==> src/rtl/muldiv_pkg.sv <==
// Shared definitions for the EX-stage iterative multiply/divide unit.
// Holds the operand width, the M-extension funct3 encodings, the sequencer
// state type and the RISC-V special-case quotient constants.
package muldiv_pkg;

  localparam int unsigned XLEN  = 32;
  localparam int unsigned CNT_W = 5;

  localparam logic [2:0] OP_MUL    = 3'b000;
  localparam logic [2:0] OP_MULH   = 3'b001;
  localparam logic [2:0] OP_MULHSU = 3'b010;
  localparam logic [2:0] OP_MULHU  = 3'b011;
  localparam logic [2:0] OP_DIV    = 3'b100;
  localparam logic [2:0] OP_DIVU   = 3'b101;
  localparam logic [2:0] OP_REM    = 3'b110;
  localparam logic [2:0] OP_REMU   = 3'b111;

  typedef enum logic [1:0] {IDLE, BUSY, FIX, DONE} state_e;

  localparam logic [XLEN-1:0] DIV0_Q = '1;
  localparam logic [XLEN-1:0] OVF_Q  = {1'b1, {(XLEN-1){1'b0}}};

  // funct3[2] separates the divide/remainder group from the multiplies
  function automatic logic is_div_op(input logic [2:0] op);
    return op[2];
  endfunction

endpackage

==> src/rtl/muldiv_iter_dp.sv <==
// Iteration datapath: one shift-add multiply step or one restoring-divide
// step per cycle on unsigned magnitudes.
// Ports: clk, rst (sync, active high); load captures a_mag/b_mag and mode;
// step advances one iteration; acc_hi/acc_lo expose the 2*XLEN accumulator
// (product high/low, or remainder/quotient).
module muldiv_iter_dp
  import muldiv_pkg::*;
(
  input  logic            clk,
  input  logic            rst,
  input  logic            load,
  input  logic            step,
  input  logic            is_div,
  input  logic [XLEN-1:0] a_mag,
  input  logic [XLEN-1:0] b_mag,
  output logic [XLEN-1:0] acc_hi,
  output logic [XLEN-1:0] acc_lo
);

  logic [XLEN-1:0] hi_q, hi_d;
  logic [XLEN-1:0] lo_q, lo_d;
  logic [XLEN-1:0] opnd_q, opnd_d;
  logic            div_q, div_d;
  logic [XLEN:0]   mul_sum;
  logic [XLEN:0]   rem_sh;
  logic [XLEN:0]   rem_diff;

  // lo holds multiplier bits (shifted out) or dividend bits (quotient shifted in)
  always_comb begin
    hi_d     = hi_q;
    lo_d     = lo_q;
    opnd_d   = opnd_q;
    div_d    = div_q;
    mul_sum  = {1'b0, hi_q} + (lo_q[0] ? {1'b0, opnd_q} : '0);
    rem_sh   = {hi_q, lo_q[XLEN-1]};
    rem_diff = rem_sh - {1'b0, opnd_q};
    if (load) begin
      hi_d   = '0;
      lo_d   = a_mag;
      opnd_d = b_mag;
      div_d  = is_div;
    end else if (step) begin
      if (div_q) begin
        // borrow in the top bit means the trial subtract failed: restore
        if (!rem_diff[XLEN]) begin
          hi_d = rem_diff[XLEN-1:0];
          lo_d = {lo_q[XLEN-2:0], 1'b1};
        end else begin
          hi_d = rem_sh[XLEN-1:0];
          lo_d = {lo_q[XLEN-2:0], 1'b0};
        end
      end else begin
        hi_d = mul_sum[XLEN:1];
        lo_d = {mul_sum[0], lo_q[XLEN-1:1]};
      end
    end
  end

  always_ff @(posedge clk) begin
    if (rst) begin
      hi_q   <= '0;
      lo_q   <= '0;
      opnd_q <= '0;
      div_q  <= 1'b0;
    end else begin
      hi_q   <= hi_d;
      lo_q   <= lo_d;
      opnd_q <= opnd_d;
      div_q  <= div_d;
    end
  end

  assign acc_hi = hi_q;
  assign acc_lo = lo_q;

endmodule

==> src/rtl/ex_muldiv_ctrl.sv <==
// EX-stage multiply/divide sequencer: accepts an M-extension op, runs XLEN
// iterations in muldiv_iter_dp, applies sign correction and RISC-V special
// cases, and stalls the front of the pipe until the result is ready.
// Ports: clk, rst (sync, active high); start_e/op_e/a_e/b_e from EX;
// flush_e aborts; stall_req to hazard unit; done/result valid one cycle.
module ex_muldiv_ctrl
  import muldiv_pkg::*;
(
  input  logic            clk,
  input  logic            rst,
  input  logic            start_e,
  input  logic [2:0]      op_e,
  input  logic [XLEN-1:0] a_e,
  input  logic [XLEN-1:0] b_e,
  input  logic            flush_e,
  output logic            stall_req,
  output logic            done,
  output logic [XLEN-1:0] result
);

  state_e             state_q, state_d;
  logic [CNT_W-1:0]   cnt_q, cnt_d;
  logic [2:0]         op_q, op_d;
  logic               neg_q, neg_d;
  logic [XLEN-1:0]    result_q, result_d;

  logic               a_neg, b_neg, res_neg;
  logic [XLEN-1:0]    a_mag, b_mag;
  logic               div0, ovf, special;
  logic [XLEN-1:0]    special_res;
  logic               dp_load, dp_step;
  logic [XLEN-1:0]    dp_hi, dp_lo;
  logic [2*XLEN-1:0]  prod_fix;
  logic [XLEN-1:0]    div_sel, fix_res;

  // Operand signedness, magnitudes, result sign and special-case detection
  always_comb begin
    a_neg   = a_e[XLEN-1] & ((op_e == OP_MULH) | (op_e == OP_MULHSU) |
                             (op_e == OP_DIV)  | (op_e == OP_REM));
    b_neg   = b_e[XLEN-1] & ((op_e == OP_MULH) | (op_e == OP_DIV) |
                             (op_e == OP_REM));
    a_mag   = a_neg ? -a_e : a_e;
    b_mag   = b_neg ? -b_e : b_e;
    // remainder follows the dividend; product/quotient follow the xor
    res_neg = (op_e == OP_REM) | (op_e == OP_MULHSU) ? a_neg : (a_neg ^ b_neg);
    div0    = is_div_op(op_e) & (b_e == '0);
    // funct3[0] clear in the divide group means signed
    ovf     = is_div_op(op_e) & ~op_e[0] & (a_e == OVF_Q) & (b_e == '1);
    special = div0 | ovf;
    if (div0) special_res = op_e[1] ? a_e : DIV0_Q;
    else      special_res = op_e[1] ? '0  : OVF_Q;
  end

  // Sign correction and half/quotient/remainder selection for FIX
  always_comb begin
    prod_fix = neg_q ? -{dp_hi, dp_lo} : {dp_hi, dp_lo};
    div_sel  = op_q[1] ? dp_hi : dp_lo;
    if (is_div_op(op_q))     fix_res = neg_q ? -div_sel : div_sel;
    else if (op_q == OP_MUL) fix_res = prod_fix[XLEN-1:0];
    else                     fix_res = prod_fix[2*XLEN-1:XLEN];
  end

  // Next-state logic
  always_comb begin
    state_d  = state_q;
    cnt_d    = cnt_q;
    op_d     = op_q;
    neg_d    = neg_q;
    result_d = result_q;
    dp_load  = 1'b0;
    dp_step  = 1'b0;
    unique case (state_q)
      IDLE: begin
        if (start_e) begin
          if (special) begin
            result_d = special_res;
            state_d  = DONE;
          end else begin
            dp_load = 1'b1;
            cnt_d   = '0;
            op_d    = op_e;
            neg_d   = res_neg;
            state_d = BUSY;
          end
        end
      end
      BUSY: begin
        if (!start_e) begin
          state_d = IDLE;
        end else begin
          dp_step = 1'b1;
          cnt_d   = CNT_W'(cnt_q + 1'b1);
          if (cnt_q == CNT_W'(XLEN - 1)) state_d = FIX;
        end
      end
      FIX: begin
        if (!start_e) begin
          state_d = IDLE;
        end else begin
          result_d = fix_res;
          state_d  = DONE;
        end
      end
      DONE:    state_d = IDLE;
      default: state_d = IDLE;
    endcase
    // flush beats any start or progress
    if (flush_e) begin
      state_d  = IDLE;
      dp_load  = 1'b0;
      dp_step  = 1'b0;
      result_d = result_q;
    end
  end

  always_ff @(posedge clk) begin
    if (rst) begin
      state_q  <= IDLE;
      cnt_q    <= '0;
      op_q     <= OP_MUL;
      neg_q    <= 1'b0;
      result_q <= '0;
    end else begin
      state_q  <= state_d;
      cnt_q    <= cnt_d;
      op_q     <= op_d;
      neg_q    <= neg_d;
      result_q <= result_d;
    end
  end

  muldiv_iter_dp u_dp (
    .clk    (clk),
    .rst    (rst),
    .load   (dp_load),
    .step   (dp_step),
    .is_div (is_div_op(op_e)),
    .a_mag  (a_mag),
    .b_mag  (b_mag),
    .acc_hi (dp_hi),
    .acc_lo (dp_lo)
  );

  // stall is combinational so the first EX cycle already holds the pipe
  assign stall_req = start_e & (state_q != DONE) & ~flush_e;
  assign done      = (state_q == DONE);
  assign result    = result_q;

endmodule

==> config.mk <==
export PLATFORM = asap7
export DESIGN_NAME = ex_muldiv_ctrl
export DESIGN_NICKNAME = d
export VERILOG_FILES = /design/src/rtl/muldiv_pkg.sv /design/src/rtl/muldiv_iter_dp.sv /design/src/rtl/ex_muldiv_ctrl.sv
export SDC_FILE = /design/constraint.sdc
export NUM_CORES = 1
export LEC_CHECK = 0
export ABC_AREA = 1
export BUFFER_PORTS_ARGS = -buffer_cell BUFx2_ASAP7_75t_R
export CORE_UTILIZATION = 39
export CORNER = TC
export CTS_CLUSTER_DIAMETER = 5
export DETAILED_ROUTE_END_ITERATION = 8
export GPL_TIMING_DRIVEN = 0
export SLEW_MARGIN = 25
export SYNTH_ARGS = -nofsm -noshare
export SYNTH_HDL_FRONTEND = slang
export SYNTH_SLANG_ARGS = --single-unit
==> constraint.sdc <==
# times in ps, capacitances in fF
create_clock -name clk -period 587 [get_ports clk]
set_input_delay 58.7 -clock clk [delete_from_list [all_inputs] [get_ports clk]]
set_output_delay 58.7 -clock clk [all_outputs]
set_load 10 [all_outputs]
Yosys cells after proc, flatten, opt, wreduce, memory -nomap -nowiden

Cells that the tools add are included.

Flip-flop bits (word level): 140
Latch bits: 0
Memory bits (writable): 0
ROM bits: 0
Input port bits: 71
Output and inout bits: 34
Logic and storage cells: 103
Memories: 0

Add/subtract/negate cells: 7
$mul: 0
Div/mod/pow operators: 0
Magnitude comparators: 0
Equal/unequal tests: 17
Shift-type cells: 0
Muxes and demuxes: 39
Bitwise logic cells: 19
Reduce and logical (&&, ||, !) cells: 12

Operator list:

| cell                                         | number |
|---|---|
| 2-to-1 mux 32 bit                            | 18 |
| negation 32 bit                              | 3 |
| == test 32 bit, second input constant        | 2 |
| 2-to-1 mux 64 bit                            | 1 |
| negation 64 bit                              | 1 |
| one-hot mux 32 bit (2 select lines)          | 1 |
| adder 32 x 33 -> 33 bit                      | 1 |
| subtractor 33 x 32 -> 33 bit                 | 1 |
| zero test 32 bit                             | 1 |
| 2-to-1 mux 5 bit                             | 3 |
| inequality test 2 bit, second input constant | 6 |
| 2-to-1 mux 2 bit                             | 5 |
| one-hot mux 5 bit (2 select lines)           | 1 |
| 2-to-1 mux 1 bit                             | 9 |
| bitwise AND 1 bit                            | 8 |
| one-hot mux 2 bit (4 select lines)           | 1 |
| bitwise OR 1 bit                             | 7 |
| == test 3 bit, second input constant         | 2 |
| nonzero test 2 bit                           | 3 |
| adder 5 x 1 -> 5 bit, second input constant  | 1 |
| == test 5 bit, second input constant         | 1 |
| AND reduction 5 bit                          | 1 |
| == test 2 bit, second input constant         | 2 |
| AND reduction 4 bit                          | 1 |
| other kinds (11)                             | 14 |

Longest topological paths before layout

Gate-level depths: netlist (run 1).

Depth after elaboration: 10
Mapped depth: 17
Depth with buffers taken out: 15

By module

Synthesis (run 1) repeated with hierarchy kept, for this count alone.

Cell total of the unflattened synthesis: 3,031
Area, all modules: 320.031 um2

By module, submodules not included:

| module         | instances | cells each | area an instance (um2) | sequential area each (um2) |
|---|---|---|---|---|
| muldiv_iter_dp | 1         | 1,600      | 173.473                | 28.285 |
| ex_muldiv_ctrl | 1         | 1,431      | 146.558                | 12.539 |

Worst setup path before layout (run 1)

No wires, ideal clock.

Path type: register to register
From: reg u_dp.lo_q[31] (netlist: u_dp.acc_lo[31])
To: reg u_dp.hi_q[4] (netlist: u_dp.acc_hi[4])
Library setup time: 20.9 ps
Arrival time: 389.6 ps
Data required time: 566.1 ps
Path slack: 176.5 ps
Stages on the path, launching flop included: 17
Buffers on the path: 3
Period minus slack after synthesis: 410.5 ps
Path through: DFFHQNx1 -> BUFx2 -> INVx1 -> NOR2x1 -> FAx1 -> INVx1 -> NOR2x1 -> OA21x2 -> NAND2x1 -> AOI21x1 -> OAI21x1 -> NAND2x1 -> XOR2x2 -> BUFx6f -> BUFx4f -> OAI21x1 -> AOI21x1

Word-level cells in the longest chain between the ends: 3

Ends and longest elaborated chain:

| item                         | line                 | text |
|---|---|---|
| from (decl)                  | muldiv_iter_dp.sv:21 | `logic [XLEN-1:0] lo_q, lo_d;` |
| from (signal assigned)       | muldiv_iter_dp.sv:67 | `lo_q <= lo_d;` |
| subtractor 33 x 32 -> 33 bit | muldiv_iter_dp.sv:36 | `rem_diff = rem_sh - {1'b0, opnd_q};` |
| 2-to-1 mux 32 bit            | muldiv_iter_dp.sv:45 | `if (!rem_diff[XLEN]) begin` |
| 2-to-1 mux 32 bit            | muldiv_iter_dp.sv:43 | `if (div_q) begin` |
| to (signal assigned)         | muldiv_iter_dp.sv:66 | `hi_q <= hi_d;` |
| to (decl)                    | muldiv_iter_dp.sv:20 | `logic [XLEN-1:0] hi_q, hi_d;` |

Every way passes these cells.
A chain may end at the register's enable or synchronous reset.

Worst setup path after layout (run 1)

From: reg u_dp.lo_q[31] (netlist: u_dp.acc_lo[31])
To: reg u_dp.hi_q[13] (netlist: u_dp.acc_hi[13])

Same word-level chain as after synthesis.

==> results of run 1 <==
[state kept, by name, summed over array words and instances, names as in the netlist]
signal       flops
u_dp.opnd_q     32
u_dp.div_q       1
state_q          2
op_q             3
neg_q            1
cnt_q            5
result          32
u_dp.acc_lo     32
u_dp.acc_hi     32
[repair_timing]
item	CTS	global route
resized for setup	0	0
hold buffers	3	1
setup buffers	0	0
hold endpoints to repair	3	1
[Yosys cell counts, drive strengths merged (56+ instances only)]
library cell / number / area, um^2
AO21: 228 / 19.9
XOR2: 115 / 18.4
DFFHQN: 140 / 40.8
AND2: 129 / 11.3
OR3: 56 / 4.90
XNOR2: 60 / 9.65
OA21: 128 / 13.1
AND3: 63 / 5.64
INV: 352 / 15.5
AOI21: 307 / 35.8
NOR2: 316 / 27.9
NAND2: 363 / 32.2
BUF: 164 / 13.5
OAI21: 249 / 29.0
[power breakdown]
part / switching, W / total (W) / internal (W)
Combinational: 0.000366 / 0.000597 / 0.000231
Sequential: 0.0000126 / 0.000312 / 0.000300
Clock: 0.000155 / 0.000423 / 0.000268
[final timing paths]
path	from	to	slack, ps	cells after the start
max reg2reg	u_dp.acc_lo[31]	u_dp.acc_hi[13]	99	16
min reg2reg	cnt_q[1]	cnt_q[1]	57	1
min	b_e[19]	u_dp.opnd_q[19]	4	3
max	u_dp.acc_lo[31]	u_dp.acc_hi[13]	99	16
[kinds of logic (layout without fill, tap and decap cells)]
logic type | Yosys count | count (layout) | share of synthesized area
and+or+nand+nor | 1045 | 1045 | 0.322
adders and majority gates | 4 | 4 | 0.00224
AOI/OAI and AO/OA | 956 | 956 | 0.348
DFF | 140 | 140 | 0.136
buffers and inverters | 516 | 654 | 0.0968
xor gates and xnor gates | 175 | 175 | 0.0938
[routing by layer]
metal	routed length [um]	vias up	part of all wire	global-route usage
M1	-	9524	-	-
M2	3640	14400	0.36	0.303
M3	4740	2077	0.47	0.265
M4	1480	237	0.15	0.0643
M5	297	12	0.029	0.0285
M6	4	2	0.00039	0
M7	2	-	0.00020	0
[cell usage in the layout, fill, tap and decap left out, types with 20 or more instances in the layout]
cell | Yosys | layout
DFFHQNx1_ASAP7_75t_R | 140 | 140
XNOR2x2_ASAP7_75t_R | 58 | 58
XOR2x2_ASAP7_75t_R | 115 | 115
AND4x1_ASAP7_75t_R | 46 | 46
BUFx3_ASAP7_75t_R | 25 | 25
INVx1_ASAP7_75t_R | 348 | 348
AND2x2_ASAP7_75t_R | 129 | 129
AOI21x1_ASAP7_75t_R | 307 | 307
NAND3x1_ASAP7_75t_R | 27 | 27
AND3x1_ASAP7_75t_R | 61 | 61
OA21x2_ASAP7_75t_R | 128 | 128
AO21x1_ASAP7_75t_R | 228 | 228
AO22x2_ASAP7_75t_R | 20 | 20
OR3x1_ASAP7_75t_R | 56 | 56
NAND2x1_ASAP7_75t_R | 356 | 356
BUFx2_ASAP7_75t_R | 124 | 230
NOR2x1_ASAP7_75t_R | 311 | 311
OAI21x1_ASAP7_75t_R | 249 | 249
[tightest hold or removal path: stages]
cell and delay (ps):
BUFx2_ASAP7_75t_R 17, XNOR2x2_ASAP7_75t_R 23, AOI21x1_ASAP7_75t_R 8
[through the flow]
step                      power, W  cell area (um^2)  worst slack, ps
after floorplan           0.000808               299              177
after global placement    0.000905               314              106
after detailed placement  0.000908               314              108
after CTS                  0.00132               323              106
final                      0.00133               323             99.0
after global routing       0.00136               323             90.7
[area by class of cell]
class                   count  area share
flip-flops and latches    140       0.126
repair buffers            106      0.0239
clock inverters             9     0.00438
plain buffers             164      0.0418
inverters                 352      0.0479
well taps                 256      0.0231
clock buffers              23      0.0218
multi-input cells        2180       0.711
==> summary.log, run 1 <==
INFO  logic_synthesis mappedNetlistNets=2909
INFO  power          total_leakage_power=303nW
INFO  logic_synthesis synth.yosys.seq_area_share=0.136
INFO  logic_synthesis syn_inst=2836
INFO  critical_path  critical_path_arrival=551ps
INFO  sta            worst_slew_margin_rel=0.640
INFO  sta            clock.fmax=2050MHz
INFO  logic_synthesis async_reset_ff_frac=0
INFO  sta            final_number_of_setup_violating_endpoints=0
INFO  final_layout   antenna_cells_inserted=0
INFO  drt            drcViolationCount=0
INFO  logic_synthesis ys_types=42
INFO  drt            firstDrtPassIters=4
INFO  sta            period_needed=488ps
INFO  floorplan      fp-row-count=102
INFO  critical_path  cp_max_fo=10
INFO  clocking       cts.htree.levels=4
INFO  power          power-per-cell-area=4120nW/um^2
INFO  drt            dr.first_iter.drc_count=387
INFO  outcome        status=complete, no violations
INFO  clocking       tritoncts.num_buffers=17
INFO  global_route   grt_start_max_net_pins=17
INFO  logic_synthesis synthesis.area=299um^2
INFO  drt            wl=10200um
INFO  final_layout   final_layout_size_suffix_gt1_frac=0.268
INFO  global_route   grt-ovfl-total=0
INFO  sta            worstMarginPinSlew=115ps
INFO  placement      place.detailed.instances=3194
INFO  global_route   grt_first_pass_wirelength=14300um
INFO  critical_path  cp_cell_sequence=BUFx2 -> INVx1 -> NOR2x1 -> FAx1 -> INVx1 -> NOR2x1 -> OA21x2 -> NAND2x1 -> AOI21x1 -> OAI21x1 -> NAND2x1 -> XOR2x2 -> BUFx6f -> BUFx4f -> OAI21x1 -> AOI21x1
INFO  final_layout   multi_input_comb_area=230um^2
INFO  critical_path  critical_path.top_delay_family=buffers and inverters
INFO  drt            detail_route.vias_per_cell=8.12
INFO  floorplan      ioPinCount=105
INFO  final_layout   fillers=4036
INFO  clocking       cts_root_buf=BUFx8_ASAP7_75t_R
INFO  logic_synthesis synth_area_per_cell=0.106um^2
INFO  critical_path  max_stage_delay=49ps
INFO  worst_hold_path hp-class=in -> reg
INFO  floorplan      coreArea=761um^2
INFO  drt            avgRoutedWirePerCell=3.15um
INFO  final_layout   num-nets-final=3034
INFO  clocking       post_cts_clock_slew_at_the_launch_and_capture_registers_of_the_worst_setup_and_hold_paths=14ps
INFO  critical_path  critical-path-slowest-cell=DFFHQNx1_ASAP7_75t_R
INFO  drt            detail-route-antenna-nets=0
INFO  sta            timing.setup.tns=0ps
INFO  job            max-cap-violations=0
INFO  logic_synthesis yosys_warnings=1
INFO  critical_path  sort_of_element_at_the_end_of_the_critical_path=flop
INFO  floorplan      floorplan.initialDensity=0.393
INFO  final_layout   final_core_utilization=0.424
INFO  final_layout   layoutNonFillerInstCount=3230
INFO  sta            rsz_0062_raised_after_global_routing=false
INFO  placement      dpl.hpwl=8630um
INFO  critical_path  critical_path_class=reg -> reg
INFO  sta            skew=17.4ps
INFO  sta            finalHoldViolCount=0
INFO  logic_synthesis main_synth_ff_type=DFFHQNx1_ASAP7_75t_R
INFO  sta            fin_hold_ws=4.47ps
INFO  placement      routabilityCongestion=0.695
INFO  clocking       cts.sinks=140
INFO  drt            vias_post_dr=26.2k
INFO  sta            final_max_slew_viol_count=0
INFO  critical_path  crit_path_start_kind=flop
INFO  sta            final.period_utilization=0.831
INFO  global_route   global_route.usage.total=0.135
INFO  placement      place.port_buffers=102
INFO  final_layout   area.sequential=40.8um^2
INFO  floorplan      die_height=29.7um
INFO  critical_path  path_buf_inv=5
INFO  logic_synthesis synth-seq-cells=140
INFO  floorplan      fp.dieW=29.7um
INFO  floorplan      die_area=883um^2
INFO  clocking       clock_path_buffers=2
INFO  clocking       cts_tree=done
INFO  final_layout   syn_to_final_growth=7.90%
INFO  power          ir_drop_worst_case_vdd=0.00255V
INFO  clocking       insertion_delay=91ps
INFO  critical_path  critPathRequiredTime=650ps
INFO  global_route   number_of_global_route_vias_before_repair=22.9k
No activity file was read; power rests on OpenSTA's default activity.
==> run 2, diff against run 1 <==
--- a/config.mk
+++ b/config.mk
@@ -5,7 +5,7 @@
 export SDC_FILE = /design/constraint.sdc
 export NUM_CORES = 1
 export LEC_CHECK = 0
-export ABC_AREA = 1
+export ABC_AREA = 0
 export BUFFER_PORTS_ARGS = -buffer_cell BUFx2_ASAP7_75t_R
 export CORE_UTILIZATION = 39
 export CORNER = TC
==> constraint.sdc (replaced) <==
# times in ps, capacitances in fF
create_clock -name clk -period 446 [get_ports clk]
set_input_delay 44.6 -clock clk [delete_from_list [all_inputs] [get_ports clk]]
set_output_delay 44.6 -clock clk [all_outputs]
set_load 10 [all_outputs]
==> summary.log, run 2 <==
INFO  outcome        status=finished, violations left
INFO  outcome        violations_in_the_final_reports=negative setup slack
INFO  global_route   number_of_global_route_vias_before_repair=21.7k [-5.2%]
INFO  logic_synthesis synthDominantAreaCellType=DFFHQNx1_ASAP7_75t_R
INFO  sta            final_max_slew_viol_count=0 [unchanged]
INFO  final_layout   commonest_non_fill_non_tap_cells_in_the_layout=284 x BUFx2_ASAP7_75t_R, 280 x AO21x1_ASAP7_75t_R, 229 x XNOR2x2_ASAP7_75t_R, 175 x AND2x2_ASAP7_75t_R, 148 x OA211x2_ASAP7_75t_R
INFO  clocking       post_cts_clock_slew_at_the_launch_and_capture_registers_of_the_worst_setup_and_hold_paths=14ps [about the same]
INFO  critical_path  critPathRequiredTime=509ps [-141 ps]
INFO  drt            dr.first_iter.drc_count=671 [+73%]
INFO  placement      routabilityCongestion=0.685 [-1.4%]
INFO  sta            finalHoldViolCount=0 [unchanged]
INFO  critical_path  startpoint=u_dp.acc_lo[0]
INFO  sta            skew=19.8ps [+2.35 ps]
INFO  critical_path  worst_path_most_repeated_cell=BUFx12f_ASAP7_75t_R
INFO  power          total_leakage_power=321nW [+5.7%]
INFO  critical_path  cp.depth=19 [+3]
INFO  global_route   grt_start_max_net_pins=17 [unchanged]
INFO  worst_hold_path worst_hold_path.num_cells=3 [unchanged]
INFO  floorplan      fp.dieW=28.4um [-4.4%]
INFO  final_layout   fillers=3549 [-12%]
INFO  drt            firstDrtPassIters=5 [+1]
INFO  logic_synthesis post-synth-top-area-fraction=0.150 [+0.0138]
INFO  logic_synthesis synth.yosys.seq_area_share=0.150 [+0.0138]
INFO  clocking       cts_tree=done
INFO  floorplan      die_area=807um^2 [-8.6%]
INFO  clocking       cts.htree.levels=4 [unchanged]
INFO  power          power-per-cell-area=5740nW/um^2 [+39%]
INFO  drt            detail_route.vias_per_cell=9.09 [+12%]
INFO  logic_synthesis async_reset_ff_frac=0 [unchanged]
INFO  logic_synthesis synth_commonest_cells=288 x AO21x1_ASAP7_75t_R, 229 x XNOR2x2_ASAP7_75t_R, 202 x BUFx2_ASAP7_75t_R
INFO  logic_synthesis mappedNetlistNets=2464 [-15%]
INFO  power          ir_drop_worst_case_vdd=0.00342V [+34%]
INFO  floorplan      ioPinCount=105 [unchanged]
INFO  clocking       cts.sinks=140 [unchanged]
INFO  clocking       cts_root_buf=BUFx8_ASAP7_75t_R
INFO  logic_synthesis synth-seq-cells=140 [unchanged]
INFO  critical_path  critical-path-slowest-cell=DFFHQNx1_ASAP7_75t_R
INFO  critical_path  path_buf_inv=8 [+3]
INFO  sta            worst_slew_margin_rel=0.569 [-0.0706]
INFO  sta            final.period_utilization=1.28 [+0.450]
INFO  global_route   global_route.usage.total=0.153 [+0.0174]
INFO  final_layout   antenna_cells_inserted=0 [unchanged]
INFO  critical_path  critical_path_class=reg -> reg
INFO  critical_path  max_stage_delay=53ps [+5 ps]
INFO  critical_path  critical_path_arrival=635ps [+84 ps]
INFO  final_layout   commonest_non_fill_non_tap_cell_in_the_layout=BUFx2_ASAP7_75t_R
INFO  critical_path  worst-r2r-cell-count=19 [+3]
INFO  worst_hold_path hp-class=in -> reg
INFO  final_layout   syn_to_final_growth=13.7%
INFO  logic_synthesis synth.top_cells.by_area=DFFHQNx1_ASAP7_75t_R 15%, XNOR2x2_ASAP7_75t_R 14%, AO21x1_ASAP7_75t_R 9.3%
INFO  critical_path  sort_of_element_at_the_end_of_the_critical_path=flop
INFO  worst_hold_path timing.hold.worst.start=a_e[20]
INFO  floorplan      coreArea=690um^2 [-9.4%]
INFO  final_layout   num-nets-final=2665 [-12%]
INFO  floorplan      floorplan.initialDensity=0.394 [+0.000618]
INFO  placement      dpl.hpwl=8200um [-4.9%]
INFO  placement      detailedPlace.worstSlack=-156ps [-264 ps]
INFO  sta            worstMarginPinSlew=138ps [+22.6 ps]
INFO  floorplan      die_height=28.4um [-4.4%]
INFO  sta            clock.fmax=1750MHz [-15%]
INFO  critical_path  critical_path.top_delay_family=compound AO/OA/AOI/OAI gates
INFO  job            max-cap-violations=0 [unchanged]
INFO  sta            rsz_0062_raised_after_global_routing=true
INFO  sta            post-route-worst-setup-slack=-126ps [-225 ps]
INFO  drt            drcViolationCount=0 [unchanged]
INFO  logic_synthesis main_synth_ff_type=DFFHQNx1_ASAP7_75t_R
INFO  clocking       insertion_delay=91ps [about the same]
INFO  final_layout   final_layout_size_suffix_gt1_frac=0.521 [+0.253]
INFO  drt            detail-route-antenna-nets=0 [unchanged]
INFO  critical_path  cp_max_fo=5 [-5]
INFO  logic_synthesis synth_area_per_cell=0.114um^2 [+7.7%]
INFO  global_route   grt_first_pass_wirelength=14500um [+0.79%]
INFO  logic_synthesis yosys_warnings=1 [unchanged]
INFO  drt            avgRoutedWirePerCell=3.72um [+18%]
INFO  logic_synthesis post-synth-top-count-cell=AO21x1_ASAP7_75t_R
INFO  clocking       clock_path_buffers=2 [unchanged]
INFO  sta            final_number_of_setup_violating_endpoints=47 [+47]
INFO  global_route   grt-ovfl-total=0 [unchanged]
INFO  sta            timing.setup.tns=-1926ps [-1926 ps]
INFO  logic_synthesis syn_inst=2391 [-16%]
INFO  placement      place.port_buffers=103 [+0.98%]
INFO  drt            vias_post_dr=25.9k [-1.3%]
INFO  sta            period_needed=572ps [+83.6 ps]
INFO  logic_synthesis synthesis.area=272um^2 [-9.2%]
INFO  logic_synthesis ys_types=41 [-2.4%]
INFO  clocking       tritoncts.num_buffers=17 [unchanged]
INFO  final_layout   layoutNonFillerInstCount=2848 [-12%]
INFO  drt            wl=10600um [+4.1%]
INFO  critical_path  cp_cell_sequence=BUFx6f -> BUFx12f -> BUFx12f -> BUFx12f -> BUFx12f -> BUFx12f -> OR3x1 -> FAx1 -> INVx1 -> AO21x1 -> OA33x2 -> AND3x4 -> OA211x2 -> OR2x2 -> BUFx6f -> OA211x2 -> XNOR2x2 -> AO21x1 -> AO211x2
INFO  critical_path  crit_path_start_kind=flop
INFO  final_layout   final_core_utilization=0.448 [+0.0233]
INFO  floorplan      fp-row-count=97 [-4.9%]
INFO  placement      place.detailed.instances=2737 [-14%]
INFO  critical_path  r2r-start=u_dp.acc_lo[0]
## run 2: changes by cell type in the layout (fill, tap and decap cells not counted), moves of 46 or more
cell / change
AO21x1_ASAP7_75t_R: +52
AOI21x1_ASAP7_75t_R: -275
AND2x2_ASAP7_75t_R: +46
OAI21x1_ASAP7_75t_R: -208
NOR2x1_ASAP7_75t_R: -245
XNOR2x2_ASAP7_75t_R: +171
XOR2x2_ASAP7_75t_R: -64
INVx1_ASAP7_75t_R: -208
OR3x1_ASAP7_75t_R: +50
NAND2x1_ASAP7_75t_R: -239
BUFx2_ASAP7_75t_R: +54
OA211x2_ASAP7_75t_R: +144
OR2x2_ASAP7_75t_R: +64
## run 2: per-stage QoR
step	cell area, um^2	hold WS [ps]	power (W)
after detailed placement	289	62.0	0.00113
final	309	0.632	0.00177
after floorplan	274	56.4	0.00101
after global routing	309	3.46	0.00180
after CTS	306	0.739	0.00174
after global placement	289	62.5	0.00113
## run 2: worst min-delay path: stages
cell and delay [ps]:
BUFx2_ASAP7_75t_R 21, XNOR2x2_ASAP7_75t_R 26, AOI211x1_ASAP7_75t_R 15
## run 2: worst paths after layout
kind                      to  slack [ps]
max          u_dp.acc_hi[27]        -126
min          u_dp.acc_lo[20]         0.6
max reg2reg  u_dp.acc_hi[27]        -126
min reg2reg       result[23]          63
## run 2: power by group
| part | switching, W | total (W) | leakage (nW) | internal, W |
|---|---|---|---|---|
| combinational | 0.000387 | 0.000778 | 276 | 0.000390 |
| clock | 0.000216 | 0.000589 | 13.2 | 0.000373 |
| sequential | 0.0000143 | 0.000408 | 31.1 | 0.000394 |
## run 2: timing repair
item                                    4_1_cts  5_1_grt
cloned                                        3        1
pin swaps                                    39       28
hold buffers                                 12        4
resized for setup                            79       39
hold endpoints to repair                     13        4
setup buffers                                36       25
endpoints found under the setup margin       74       68
## run 2: layer usage
metal	share of wire	global-route usage	wire, um
M7	0	0	0
M3	0.45	0.293	4810
M2	0.35	0.348	3730
M4	0.16	0.0740	1710
M5	0.030	0.0326	317
M6	0.0011	0	12
## run 2: logic make-up (layout without fill, tap and decap cells)
group / Yosys count / after routing / synth area share
simple gates: 802 / 802 / 0.271
compound gates: 783 / 783 / 0.318
fa+ha+maj: 33 / 33 / 0.0165
flops: 140 / 140 / 0.150
buf+inv: 353 / 567 / 0.0793
xor+xnor: 280 / 280 / 0.165
## run 2: cell type report
cell class                 instances  area [um^2]  area share
buffer                           205         17.9      0.0580
clock buffer                      23         7.38      0.0239
clock inverter                     9         1.76     0.00571
inverter                         148         6.59      0.0213
multi-input combinational       1898          212       0.686
sequential                       140         40.9       0.132
tap                              243         7.09      0.0229
timing repair buffer             182         15.4      0.0498
